**config.mk**
```make
export PLATFORM = ihp-sg13g2
export DESIGN_NAME = axi_lite_master
export DESIGN_NICKNAME = d
export VERILOG_FILES = /design/src/rtl/axi_lite_master.sv
export SDC_FILE = /design/constraint.sdc
export NUM_CORES = 1
export LEC_CHECK = 0
export ABC_AREA = 1
export BUFFER_PORTS_ARGS = -buffer_cell sg13g2_buf_2
export CAP_MARGIN = 25
export CORE_UTILIZATION = 31
export CTS_CLUSTER_DIAMETER = 100
export CTS_CLUSTER_SIZE = 4
export DETAILED_ROUTE_END_ITERATION = 7
export SKIP_CTS_REPAIR_TIMING = 1
export SLEW_MARGIN = 0
export SYNTH_ARGS = -nofsm -noshare
export SYNTH_HDL_FRONTEND = slang
export SYNTH_SLANG_ARGS = --single-unit
export TNS_END_PERCENT = 100
```
**constraint.sdc**
```tcl
create_clock -name aclk -period 7.6 [get_ports aclk]
set_clock_uncertainty 0.1 [all_clocks]
set_input_delay 0.38 -clock aclk [delete_from_list [all_inputs] [get_ports aclk]]
set_output_delay 0.38 -clock aclk [all_outputs]
set_load 0.02 [all_outputs]
```
**src/rtl/axi_lite_master.sv**
```systemverilog
// AXI4-Lite master that carries one local command at a time onto the AXI4-Lite
// read or write channels and returns a single response, with an optional timeout.
module axi_lite_master #(
    parameter int unsigned TIMEOUT_CYCLES = 1024
) (
    input  logic        aclk,
    input  logic        aresetn,

    input  logic        cmd_valid,
    output logic        CMD_READY,
    input  logic        cmd_write,
    input  logic [31:0] cmd_addr,
    input  logic [31:0] cmd_wdata,
    input  logic [3:0]  cmd_wstrb,

    output logic        RSP_VALID,
    input  logic        rsp_ready,
    output logic [31:0] RSP_DATA,
    output logic [1:0]  RSP_RESP,
    output logic        RSP_TIMEOUT,

    output logic [31:0] AW_ADDR,
    output logic        AW_VALID,
    input  logic        aw_ready,
    output logic [31:0] W_DATA,
    output logic [3:0]  W_STRB,
    output logic        W_VALID,
    input  logic        w_ready,
    input  logic [1:0]  b_resp,
    input  logic        b_valid,
    output logic        B_READY,
    output logic [31:0] AR_ADDR,
    output logic        AR_VALID,
    input  logic        ar_ready,
    input  logic [31:0] r_data,
    input  logic [1:0]  r_resp,
    input  logic        r_valid,
    output logic        R_READY
);

    typedef enum logic [2:0] {
        IDLE    = 3'd0,
        WR_REQ  = 3'd1,
        WR_RESP = 3'd2,
        RD_REQ  = 3'd3,
        RD_DATA = 3'd4,
        RESP    = 3'd5
    } state_e;

    state_e      state_q;
    logic        cmd_ready_q;
    logic [31:0] addr_q;
    logic [31:0] wdata_q;
    logic [3:0]  wstrb_q;
    logic        aw_valid_q;
    logic        w_valid_q;
    logic        b_ready_q;
    logic        ar_valid_q;
    logic        r_ready_q;
    logic        rsp_valid_q;
    logic [31:0] rsp_data_q;
    logic [1:0]  rsp_resp_q;
    logic        rsp_timeout_q;
    logic [31:0] cnt_q;

    logic        aw_hs;
    logic        w_hs;
    logic        b_hs;
    logic        ar_hs;
    logic        r_hs;
    logic        wr_req_done;
    logic        busy;
    logic        complete;
    logic        timeout_hit;
    logic        abort;
    logic [31:0] cnt_d;

    // NOTE: every variable gets a value on every path through always_comb, so no latch is inferred.
    always_comb begin
        aw_hs       = aw_valid_q && aw_ready;
        w_hs        = w_valid_q && w_ready;
        b_hs        = b_ready_q && b_valid;
        ar_hs       = ar_valid_q && ar_ready;
        r_hs        = r_ready_q && r_valid;
        // A write channel is finished once its VALID has dropped or it handshakes now.
        wr_req_done = (!aw_valid_q || aw_hs) && (!w_valid_q || w_hs);
        busy        = (state_q == WR_REQ) || (state_q == WR_RESP) ||
                      (state_q == RD_REQ) || (state_q == RD_DATA);
        complete    = b_hs || r_hs;
        // cnt_d counts busy cycles including the current one; the budget is spent when it hits the limit.
        cnt_d       = (cnt_q == '1) ? cnt_q : cnt_q + 32'd1;
        timeout_hit = (TIMEOUT_CYCLES != 32'd0) && (cnt_d >= TIMEOUT_CYCLES);
        abort       = busy && !complete && timeout_hit;
    end

    // NOTE: sequential state uses non-blocking assignments so all registers update from pre-edge values.
    always_ff @(posedge aclk or negedge aresetn) begin
        if (!aresetn) begin
            state_q       <= IDLE;
            cmd_ready_q   <= 1'b1;
            addr_q        <= '0;
            wdata_q       <= '0;
            wstrb_q       <= '0;
            aw_valid_q    <= 1'b0;
            w_valid_q     <= 1'b0;
            b_ready_q     <= 1'b0;
            ar_valid_q    <= 1'b0;
            r_ready_q     <= 1'b0;
            rsp_valid_q   <= 1'b0;
            rsp_data_q    <= '0;
            rsp_resp_q    <= '0;
            rsp_timeout_q <= 1'b0;
            cnt_q         <= '0;
        end else begin
            case (state_q)
                IDLE: begin
                    if (cmd_valid) begin
                        cmd_ready_q <= 1'b0;
                        cnt_q       <= '0;
                        addr_q      <= cmd_addr;
                        wdata_q     <= cmd_wdata;
                        wstrb_q     <= cmd_wstrb;
                        if (cmd_write) begin
                            aw_valid_q <= 1'b1;
                            w_valid_q  <= 1'b1;
                            state_q    <= WR_REQ;
                        end else begin
                            ar_valid_q <= 1'b1;
                            state_q    <= RD_REQ;
                        end
                    end
                end

                WR_REQ: begin
                    if (aw_hs) begin
                        aw_valid_q <= 1'b0;
                    end
                    if (w_hs) begin
                        w_valid_q <= 1'b0;
                    end
                    if (wr_req_done) begin
                        b_ready_q <= 1'b1;
                        state_q   <= WR_RESP;
                    end
                end

                WR_RESP: begin
                    if (b_hs) begin
                        b_ready_q     <= 1'b0;
                        rsp_valid_q   <= 1'b1;
                        rsp_data_q    <= '0;
                        rsp_resp_q    <= b_resp;
                        rsp_timeout_q <= 1'b0;
                        state_q       <= RESP;
                    end
                end

                RD_REQ: begin
                    if (ar_hs) begin
                        ar_valid_q <= 1'b0;
                        r_ready_q  <= 1'b1;
                        state_q    <= RD_DATA;
                    end
                end

                RD_DATA: begin
                    if (r_hs) begin
                        r_ready_q     <= 1'b0;
                        rsp_valid_q   <= 1'b1;
                        rsp_data_q    <= r_data;
                        rsp_resp_q    <= r_resp;
                        rsp_timeout_q <= 1'b0;
                        state_q       <= RESP;
                    end
                end

                RESP: begin
                    if (rsp_ready) begin
                        rsp_valid_q <= 1'b0;
                        cmd_ready_q <= 1'b1;
                        state_q     <= IDLE;
                    end
                end

                default: begin
                    state_q     <= IDLE;
                    cmd_ready_q <= 1'b1;
                    rsp_valid_q <= 1'b0;
                end
            endcase

            if (busy) begin
                cnt_q <= cnt_d;
            end

            // Abort overrides whatever the state arm scheduled for this edge.
            if (abort) begin
                aw_valid_q    <= 1'b0;
                w_valid_q     <= 1'b0;
                b_ready_q     <= 1'b0;
                ar_valid_q    <= 1'b0;
                r_ready_q     <= 1'b0;
                rsp_valid_q   <= 1'b1;
                rsp_data_q    <= '0;
                rsp_resp_q    <= 2'b10;
                rsp_timeout_q <= 1'b1;
                state_q       <= RESP;
            end
        end
    end

    assign CMD_READY   = cmd_ready_q;
    assign RSP_VALID   = rsp_valid_q;
    assign RSP_DATA    = rsp_data_q;
    assign RSP_RESP    = rsp_resp_q;
    assign RSP_TIMEOUT = rsp_timeout_q;
    assign AW_ADDR     = addr_q;
    assign AW_VALID    = aw_valid_q;
    assign W_DATA      = wdata_q;
    assign W_STRB      = wstrb_q;
    assign W_VALID     = w_valid_q;
    assign B_READY     = b_ready_q;
    assign AR_ADDR     = addr_q;
    assign AR_VALID    = ar_valid_q;
    assign R_READY     = r_ready_q;

endmodule
```
Word level (Yosys, flattened, before mapping)
Cells that the tools add are included.
- bits in registers: 145
- input port bits: 114
- output and inout port bits: 142
- logic and storage cells: 127
- add/sub/neg operators: 1
- $lt $le $gt $ge: 1
- equality and inequality tests: 19
- multiplexer cells: 52
- bitwise logic cells: 1
- reduce and logical (&&, ||, !) cells: 38
- operators by type and width (kind ; number):
    32-bit two-way mux ; 7
    32-bit case mux with 2 select lines ; 1
    32-bit by 1-bit adder with 32-bit output (second input constant) ; 1
    32-bit == test (second input constant) ; 1
    32-bit by 11-bit >= comparator with 1-bit output (second input constant) ; 1
    3-bit != test (second input constant) ; 10
    1-bit two-way mux ; 23
    3-bit two-way mux ; 7
    3-bit case mux with 6 select lines ; 1
    4-bit AND reduction ; 4
    3-bit nonzero test ; 5
    1-bit case mux with 2 select lines ; 6
    3-bit AND reduction ; 4
    1-bit logical AND ; 8
    2-bit two-way mux ; 4
    3-bit by 2-bit == test with 1-bit output (second input constant) ; 2
    3-bit == test (second input constant) ; 2
    1-bit logical OR ; 6
    6-bit AND reduction ; 1
    2-bit != test (second input constant) ; 2
    1-bit case mux with 4 select lines ; 1
    2-bit case mux with 2 select lines ; 1
    2-bit AND reduction ; 2
    2-bit nonzero test ; 2
    other kinds (8) ; 10

Logic depth before layout (Yosys ltp)
Gate-level depths: netlist of run 1.
- depth in word-level cells: 8
- mapped depth: 27
- mapped depth without buffers: 24

Worst setup path after synthesis of run 1
OpenSTA, ideal clock, no wires.
- path kind: reg2reg
- from: reg cnt_q[0]
- to: reg rsp_data_q[13], in the netlist RSP_DATA[13]
- library setup time: 0.119 ns
- arrival time: 2.513 ns
- data required time: 7.381 ns
- slack: 4.868 ns
- stages on the path, launching flop included: 23
- period minus slack after synthesis: 2.732 ns
- cells stage by stage: dfrbpq_1 > nand2_2 > nor3_2 > nand4_1 > nor3_2 > nand4_1 > nor3_2 > nand4_1 > nor3_2 > nand4_1 > nor3_1 > nor2_1 > nor2_1 > nand3_1 > nand2_2 > nand3_1 > buf_4 > nand2_1 > nor2b_2 > buf_8 > buf_8 > nand2_2 > nand2_1
- word-level cells in the longest chain between the ends: 6
- RTL lines (what ; RTL line ; text):
    from (decl) ; 64 ; logic [31:0] cnt_q;
    from (signal assigned) ; 193 ; cnt_q <= cnt_d;
    32-bit by 1-bit adder with 32-bit output or 32-bit == test (tied branches) ; 91 ; cnt_d = (cnt_q == '1) ? cnt_q : cnt_q + 32'd1;
    32-bit two-way mux * ; 91 ;
    32-bit by 11-bit >= comparator with 1-bit output * ; 92 ; timeout_hit = (TIMEOUT_CYCLES != 32'd0) && (cnt_d >= TIMEOUT_CYCLES);
    1-bit logical AND * ; 93 ; abort = busy && !complete && timeout_hit;
    3-bit != test (no line) or 3-bit nonzero test (tied branches) ; - ;
    3-bit AND reduction (no line) ; - ;
    to (signal assigned) ; 170 ; rsp_data_q <= r_data;
    to (decl) ; 61 ; logic [31:0] rsp_data_q;
Mark *: on every way between the ends. The rest lies on a longest branch, timed or not.
A chain may end at the register's enable or synchronous reset.

Final worst setup path of run 1
- from: reg cnt_q[0]
- to: reg rsp_data_q[4], in the netlist RSP_DATA[4]
Same word-level chain as after synthesis.

==> reports/metrics.csv, run 1 <==
stage,metric,value,unit
grt,Metal4 Usage GRT,0,
detailed_routing,aggregate routed wire length,29.4,mm
synth,top area cells in the synthesized netlist,"sg13g2_dfrbpq_1 (56%), sg13g2_mux2_1 (9.7%), sg13g2_nand2_1 (7.7%), sg13g2_o21ai_1 (3.6%), sg13g2_buf_1 (2.8%)",
run,MaxCap Viol Count,0,
status,violations in the final reports,max-fanout violations,
critical_path,Reg-to-Reg End,RSP_DATA[4],
clock_network,Clock Path Buffers,3,
clock_network,Clock Root Buffer,sg13g2_buf_8,
sta,Post-Route Setup TNS,0,ns
finish,total number of nets in the final design,1145,
hold_path,Min-Delay Startpoint,cmd_addr[22],
grt,Metal2 Use GR,0.156,
die,Die W,238,um
power,maximum vdd drop,0.00449,V
detailed_routing,number of DRC violations after detailed routing,0,
detailed_routing,Initial DRC Count,274,
sta,setup repair after global routing missed its margin,false,
critical_path,kind of start point of the critical path,flip-flop,
die,placeable core region,40600,um^2
place,Placer Congestion,0.618,
synth,number of distinct library cells after synthesis,27,
place,buffers added on ports,255,
critical_path,arrival time at the worst endpoint,3.85,ns
grt,busiest metal layer after global routing,Metal2,
finish,register area,7100,um^2
finish,Area Growth Syn to Fin,29.2,%
finish,area used by multi-input combinational logic,4760,um^2
hold_path,endpoint of the worst hold path,AR_ADDR[22],
place,"Cell Area, Placed",14900,um^2
synth,Post-Synthesis Cells,727,
place,post-detailed-placement half-perimeter wirelength,23.4,mm
die,floorplan die height,238,um
synth,Synth Cell Area,12800,um^2
sta,achievable clock frequency,270,MHz
clock_network,clock latency at the later pin of the worst-skew pair,0.37,ns
clock_network,clock transition at the registers of the reported paths,0.03,ns
sta,Pins Over Slew Limit,0,
hold_path,Worst Hold Path Cells,2,
synth,top cell type's share of synthesized area,0.556,
critical_path,Critical Path Sink Type,flip-flop,
power,leakage power total,1.61,uW
die,number of cell rows,53,
critical_path,Worst Reg-to-Reg Cells,25,
sta,fin worst setup slack,3.90,ns
status,outcome,finished with violations,
grt,via count of the first global-routing pass,6241,
sta,max-fanout violation count,1,
grt,GRT Resource Usage Total,0.0682,
grt,global-route wire length before repair,44.9,mm
hold_path,worst min-delay path category,input pin to flip-flop,
critical_path,Worst R2R Start,cnt_q[0],
finish,post-route design area,16500,um^2
sta,final setup fails,0,
power,total power,3950,uW
finish,antenna diode count,0,
sta,remaining max-slew budget at the tightest pin,0.862,
synth,Commonest cells post-synth,"sg13g2_dfrbpq_1 (145), sg13g2_nand2_1 (136), sg13g2_mux2_1 (68), sg13g2_inv_1 (54), sg13g2_o21ai_1 (51)",
finish,layout cell share with drive strength beyond 1,0.330,
sta,post-route fraction of the period consumed by the critical path,0.487,
synth,primary flip-flop cell chosen by synthesis mapping,sg13g2_dfrbpq_1,
critical_path,data required time of the critical path,7.74,ns
synth,Syn. warnings,1,
sta,Tmin final,3.70,ns
clock_network,H-tree depth reported by CTS,5,
critical_path,slack of the worst reg-to-reg path,3.90,ns
sta,actual transition at the worst max-transition pin,0.345,ns
clock_network,number of buffers created by CTS,49,
grt,total overflow reported by the global router,0,
grt,pin count of the biggest net entering global routing,17,
synth,most used standard cell by instance count after synthesis,sg13g2_dfrbpq_1,
critical_path,top fanout value on the critical path,8,
clock_network,CTS sink cnt,145,
die,tap cells,0,
power,PwrDens,239,nW/um^2
place,post-placement worst setup slack,3.89,ns
detailed_routing,average detailed-routed wire length per instance,28.1,um
synth,Post-Synthesis Net Count,841,
finish,fill cell total of the finished layout,2511,
die,initial core utilization,0.315,
detailed_routing,via-per-instance ratio,5.55,
clock_network,TritonCTS clock tree,built,
sta,number of endpoints with negative hold slack in the final report,0,
synth,library cell occupying the most area in the post-synthesis netlist,sg13g2_dfrbpq_1,
synth,sequential share of the synthesized area,0.556,
grt,Metal3 routing resource usage after global routing,0.120,
die,die area,56700,um^2
grt,number of antenna violations at the first check in global routing,0,
detailed_routing,remaining antenna violation count after routing,0,
die,number of top-level design ports,256,
synth,number of synthesized register bits,145,
detailed_routing,DR pass1 iterations,4,
detailed_routing,number of vias in the routed layout,5796,
critical_path,type of the setup path with the least slack,flip-flop to flip-flop,
synth,post-synthesis area per instance,17.6,um^2
power breakdown:
| part | internal (uW) | switching (uW) |
|---|---|---|
| Sequential | 1520 | 141 |
| Clock | 629 | 275 |
| Combinational | 529 | 854 |
logic make-up (layout without fill, tap and decap cells):
family,count (synthesis),after routing,synth area share
and+or+nand+nor,297,297,0.197
DFF,145,145,0.556
buffers and inverters,119,436,0.0715
AOI/OAI and AO/OA,84,84,0.0629
muxes,68,68,0.0965
xor gates and xnor gates,14,14,0.0159
sequential cells by signal (all words and copies together), names as in the netlist:
signal,cells
AR_ADDR,32
RSP_DATA,32
W_DATA,32
cnt_q,32
W_STRB,4
state_q,3
RSP_RESP,2
AR_VALID,1
AW_VALID,1
B_READY,1
CMD_READY,1
RSP_TIMEOUT,1
RSP_VALID,1
R_READY,1
W_VALID,1
worst max-delay path: stages (launching register included):
cell	delay (ns)
sg13g2_dfrbpq_1	0.23
sg13g2_nand2_2	0.09
sg13g2_nor3_2	0.09
sg13g2_nand4_1	0.20
sg13g2_nor3_2	0.12
sg13g2_nand4_1	0.21
sg13g2_nor3_2	0.14
sg13g2_nand4_1	0.25
sg13g2_nor3_2	0.13
sg13g2_buf_1	0.19
sg13g2_nand3_1	0.13
sg13g2_nor2b_1	0.11
sg13g2_buf_1	0.19
sg13g2_nor2_1	0.09
sg13g2_nand3_1	0.06
sg13g2_nor2_1	0.04
sg13g2_nand3_1	0.09
sg13g2_nand2_2	0.10
sg13g2_nand3_1	0.12
sg13g2_nand2_1	0.08
sg13g2_nor2b_2	0.14
sg13g2_buf_1	0.17
sg13g2_buf_1	0.22
sg13g2_buf_1	0.21
sg13g2_nand2_1	0.08
sg13g2_nand2_1	0.04
placed cells by master (no fill, tap or decap):
master           Yosys  final
sg13g2_nor2b_1      38     38
sg13g2_nor4_1        1      1
sg13g2_xnor2_1      13     13
sg13g2_nand2_1     136    136
sg13g2_mux2_1       68     68
sg13g2_a21oi_1      22     22
sg13g2_nand3_1      20     20
sg13g2_nand2_2      32     32
sg13g2_a221oi_1      1      1
sg13g2_buf_1        49     62
sg13g2_o21ai_1      51     51
sg13g2_xor2_1        1      1
sg13g2_buf_16        0     16
sg13g2_and3_1        1      1
sg13g2_nor2_1       36     36
sg13g2_nor3_1        5      5
sg13g2_nand3b_1      1      1
sg13g2_inv_1        54     69
sg13g2_buf_8         8     33
sg13g2_nor3_2        7      7
sg13g2_nor2b_2       1      1
sg13g2_a21o_1       10     10
sg13g2_buf_2         6    255
sg13g2_dfrbpq_1    145    145
sg13g2_inv_2         1      1
sg13g2_nand2b_1      8      8
sg13g2_nand4_1      11     11
layer usage:
| layer | vias up | wire (um) |
|---|---|---|
| Metal2 | 2667 | 14400 |
| Metal5 | - | 0 |
| Metal3 | 53 | 14600 |
| Metal1 | 3076 | - |
| Metal4 | 0 | 307 |
area by class of cell:
cell class / count / area share
sequential: 145 / 0.430
inverter: 55 / 0.0182
multi-input combinational: 463 / 0.288
clock inverter: 15 / 0.00494
timing repair buffer: 317 / 0.167
clock buffer: 49 / 0.0911
how the worst max path moves through the flow:
stage / depth (start not counted) / endpoint / start / slack [ns]
finish: 25 / RSP_DATA[4] / cnt_q[0] / 3.90
global route: 25 / RSP_DATA[4] / cnt_q[0] / 3.54
CTS: 25 / RSP_DATA[7] / cnt_q[0] / 3.89
detailed placement: 25 / RSP_DATA[4] / cnt_q[0] / 3.89
global placement: 20 / RSP_DATA[0] / cnt_q[0] / 4.04
floorplan: 22 / RSP_DATA[13] / cnt_q[0] / 4.87
metrics by stage:
stage,util,instances,hold WS (ns)
floorplan,-,727,0.168
global placement,0.368,980,0.182
detailed placement,0.368,980,0.186
CTS,0.407,1044,0.0699
global route,0.407,1044,0.0330
finish,0.407,1044,0.0983
Power figures use the tool's default switching activity.
==> run 2: changes to the inputs <==
clock period = 3.11 ns   (was 7.6 ns; I/O delays follow)
==> reports/metrics.csv, run 2 (synthesis gave the netlist of run 1 again) <==
stage,metric,value,unit,change
sta,Tmin final,3.04,ns,-0.668 ns
critical_path,Critical Path Sink Type,flip-flop,,
die,initial core utilization,0.315,,unchanged
sta,setup repair after global routing missed its margin,true,,
finish,most used cells in the layout excluding fill and tap cells,"sg13g2_buf_2 (265), sg13g2_dfrbpq_1 (143), sg13g2_nand2_1 (120)",,
grt,via count of the first global-routing pass,6333,,+1.5%
detailed_routing,number of DRC violations after detailed routing,0,,unchanged
die,floorplan die height,238,um,unchanged
grt,number of antenna violations at the first check in global routing,0,,unchanged
status,violations in the final reports,max-fanout violations,,
sta,actual transition at the worst max-transition pin,0.326,ns,-0.0191 ns
detailed_routing,average detailed-routed wire length per instance,28.2,um,+0.35%
grt,pin count of the biggest net entering global routing,17,,unchanged
sta,achievable clock frequency,329,MHz,+22%
detailed_routing,DR pass1 iterations,4,,unchanged
critical_path,Reg-to-Reg End,RSP_DATA[2],,
finish,Area Growth Syn to Fin,47.9,%,
place,buffers added on ports,255,,unchanged
grt,total overflow reported by the global router,0,,unchanged
detailed_routing,remaining antenna violation count after routing,0,,unchanged
sta,max-fanout violation count,1,,unchanged
clock_network,clock latency at the later pin of the worst-skew pair,0.37,ns,about the same
die,die area,56700,um^2,unchanged
die,number of cell rows,53,,unchanged
sta,final setup fails,0,,unchanged
detailed_routing,aggregate routed wire length,33.6,mm,+14%
place,placed cell count,996,,+1.6%
clock_network,Clock Root Buffer,sg13g2_buf_8,,
finish,post-layout util,0.466,,+0.0590
critical_path,Crit-path slowest cell,sg13g2_nand4_1,,
finish,most common library cell in the layout ignoring fill and taps,sg13g2_buf_2,,
critical_path,arrival time at the worst endpoint,3.18,ns,-0.67 ns
finish,antenna diode count,0,,unchanged
clock_network,number of buffers created by CTS,49,,unchanged
finish,total number of nets in the final design,1290,,+13%
detailed_routing,Initial DRC Count,347,,+27%
status,outcome,finished with violations,,
die,number of top-level design ports,256,,unchanged
die,tap cells,0,,unchanged
critical_path,type of the setup path with the least slack,flip-flop to flip-flop,,
sta,Post-Route Setup TNS,0,ns,unchanged
hold_path,worst min-delay path category,input pin to flip-flop,,
sta,remaining max-slew budget at the tightest pin,0.870,,+0.00763
detailed_routing,number of vias in the routed layout,6450,,+11%
place,Placer Congestion,0.619,,about the same
critical_path,Worst Reg-to-Reg Cells,23,,-8.0%
critical_path,kind of start point of the critical path,flip-flop,,
power,leakage power total,1.52,uW,-5.4%
critical_path,Slowest Stage Delay on Critical Path,0.22,ns,-0.03 ns
grt,global-route wire length before repair,44.7,mm,-0.42%
critical_path,Worst R2R Start,cnt_q[1],,
detailed_routing,via-per-instance ratio,5.42,,-2.3%
grt,GRT Resource Usage Total,0.0681,,about the same
critical_path,data required time of the critical path,3.25,ns,-4.49 ns
die,placeable core region,40600,um^2,unchanged
run,MaxCap Viol Count,0,,unchanged
sta,post-route fraction of the period consumed by the critical path,0.976,,+0.489
critical_path,top fanout value on the critical path,8,,unchanged
place,post-detailed-placement half-perimeter wirelength,23.5,mm,+0.39%
finish,fill cell total of the finished layout,2306,,-8.2%
sta,number of endpoints with negative hold slack in the final report,0,,unchanged
critical_path,slack of the worst reg-to-reg path,0.07,ns,-3.82 ns
clock_network,clock transition at the registers of the reported paths,0.02,ns,about the same
sta,Pins Over Slew Limit,0,,unchanged
clock_network,Clock Path Buffers,3,,unchanged
critical_path,launching element of the worst setup path,cnt_q[1],,
finish,layout cell share with drive strength beyond 1,0.336,,+0.00512
finish,final instance count without filler cells,1189,,+14%
power,PwrDens,562,nW/um^2,+140%
clock_network,H-tree depth reported by CTS,5,,unchanged
die,Die W,238,um,unchanged
clock_network,CTS sink cnt,145,,unchanged
critical_path,ordered cell list for the critical path,"nand2_2, nor3_2, nand4_1, nor3_2, nand4_1, nor3_2, nand4_1, nor3_2, buf_2, nand4_1, buf_2, a21oi_2, nand2_2, nor2b_1, nand3_1, nand2_2, buf_1, nand3_1, nor2b_2, buf_8, buf_2, nand2_1, nand2_1",,
power,maximum vdd drop,0.0152,V,+240%
critical_path,endpoint of the most critical setup path,RSP_DATA[2],,
clock_network,TritonCTS clock tree,built,,
run 2: worst min path at each step:
stage,endpoint,slack (ns),cells after the start,from
finish,AR_VALID,0.06,6,ar_ready
global route,AR_VALID,0.08,6,ar_ready
CTS,W_DATA[8],-0.15,2,cmd_wdata[8]
detailed placement,RSP_DATA[4],0.19,2,RSP_DATA[4]
global placement,CMD_READY,0.18,2,CMD_READY
floorplan,AR_ADDR[0],0.15,0,aresetn
run 2: routing by layer:
layer / vias up / GRT usage / wire length, um
Metal5: - / 0 / 10
Metal4: 3 / 0 / 560
Metal3: 83 / 0.117 / 15100
Metal2: 2991 / 0.160 / 17900
Metal1: 3373 / - / -
run 2: through the flow:
stage          hold WS (ns)  cell area, um^2  setup WS, ns  power, uW
2_1_floorplan         0.153            12800         0.378       6550
3_3_place_gp          0.181            15100        0.0376       7600
3_5_place_dp          0.190            15100       -0.0277       7630
4_1_cts              -0.152            16700       -0.0549       9860
5_1_grt              0.0807            18900        -0.120      11200
6_report             0.0640            18900        0.0741      10600
run 2: report_power, final:
part | total, uW | internal (uW) | switching, uW
clock | 2210 | 1540 | 675
sequential | 4090 | 3720 | 373
combinational | 4330 | 2000 | 2330
total | 10600 | 7250 | 3380
run 2: worst max-delay path, delay by kind of cell, from the launching register on:
kind                   cells  cell delay, ns
AO/OA/AOI/OAI              1            0.08
flip-flops                 1            0.20
buffers and inverters      5            0.54
AND/OR/NAND/NOR           17            1.99
run 2: layout make-up:
type | instances | area [um^2] | area share
clock buffer | 49 | 1500 | 0.0795
clock inverter | 15 | 81.6 | 0.00432
inverter | 55 | 301 | 0.0159
multi-input combinational | 463 | 4870 | 0.258
sequential | 145 | 7110 | 0.376
timing repair buffer | 462 | 5040 | 0.267
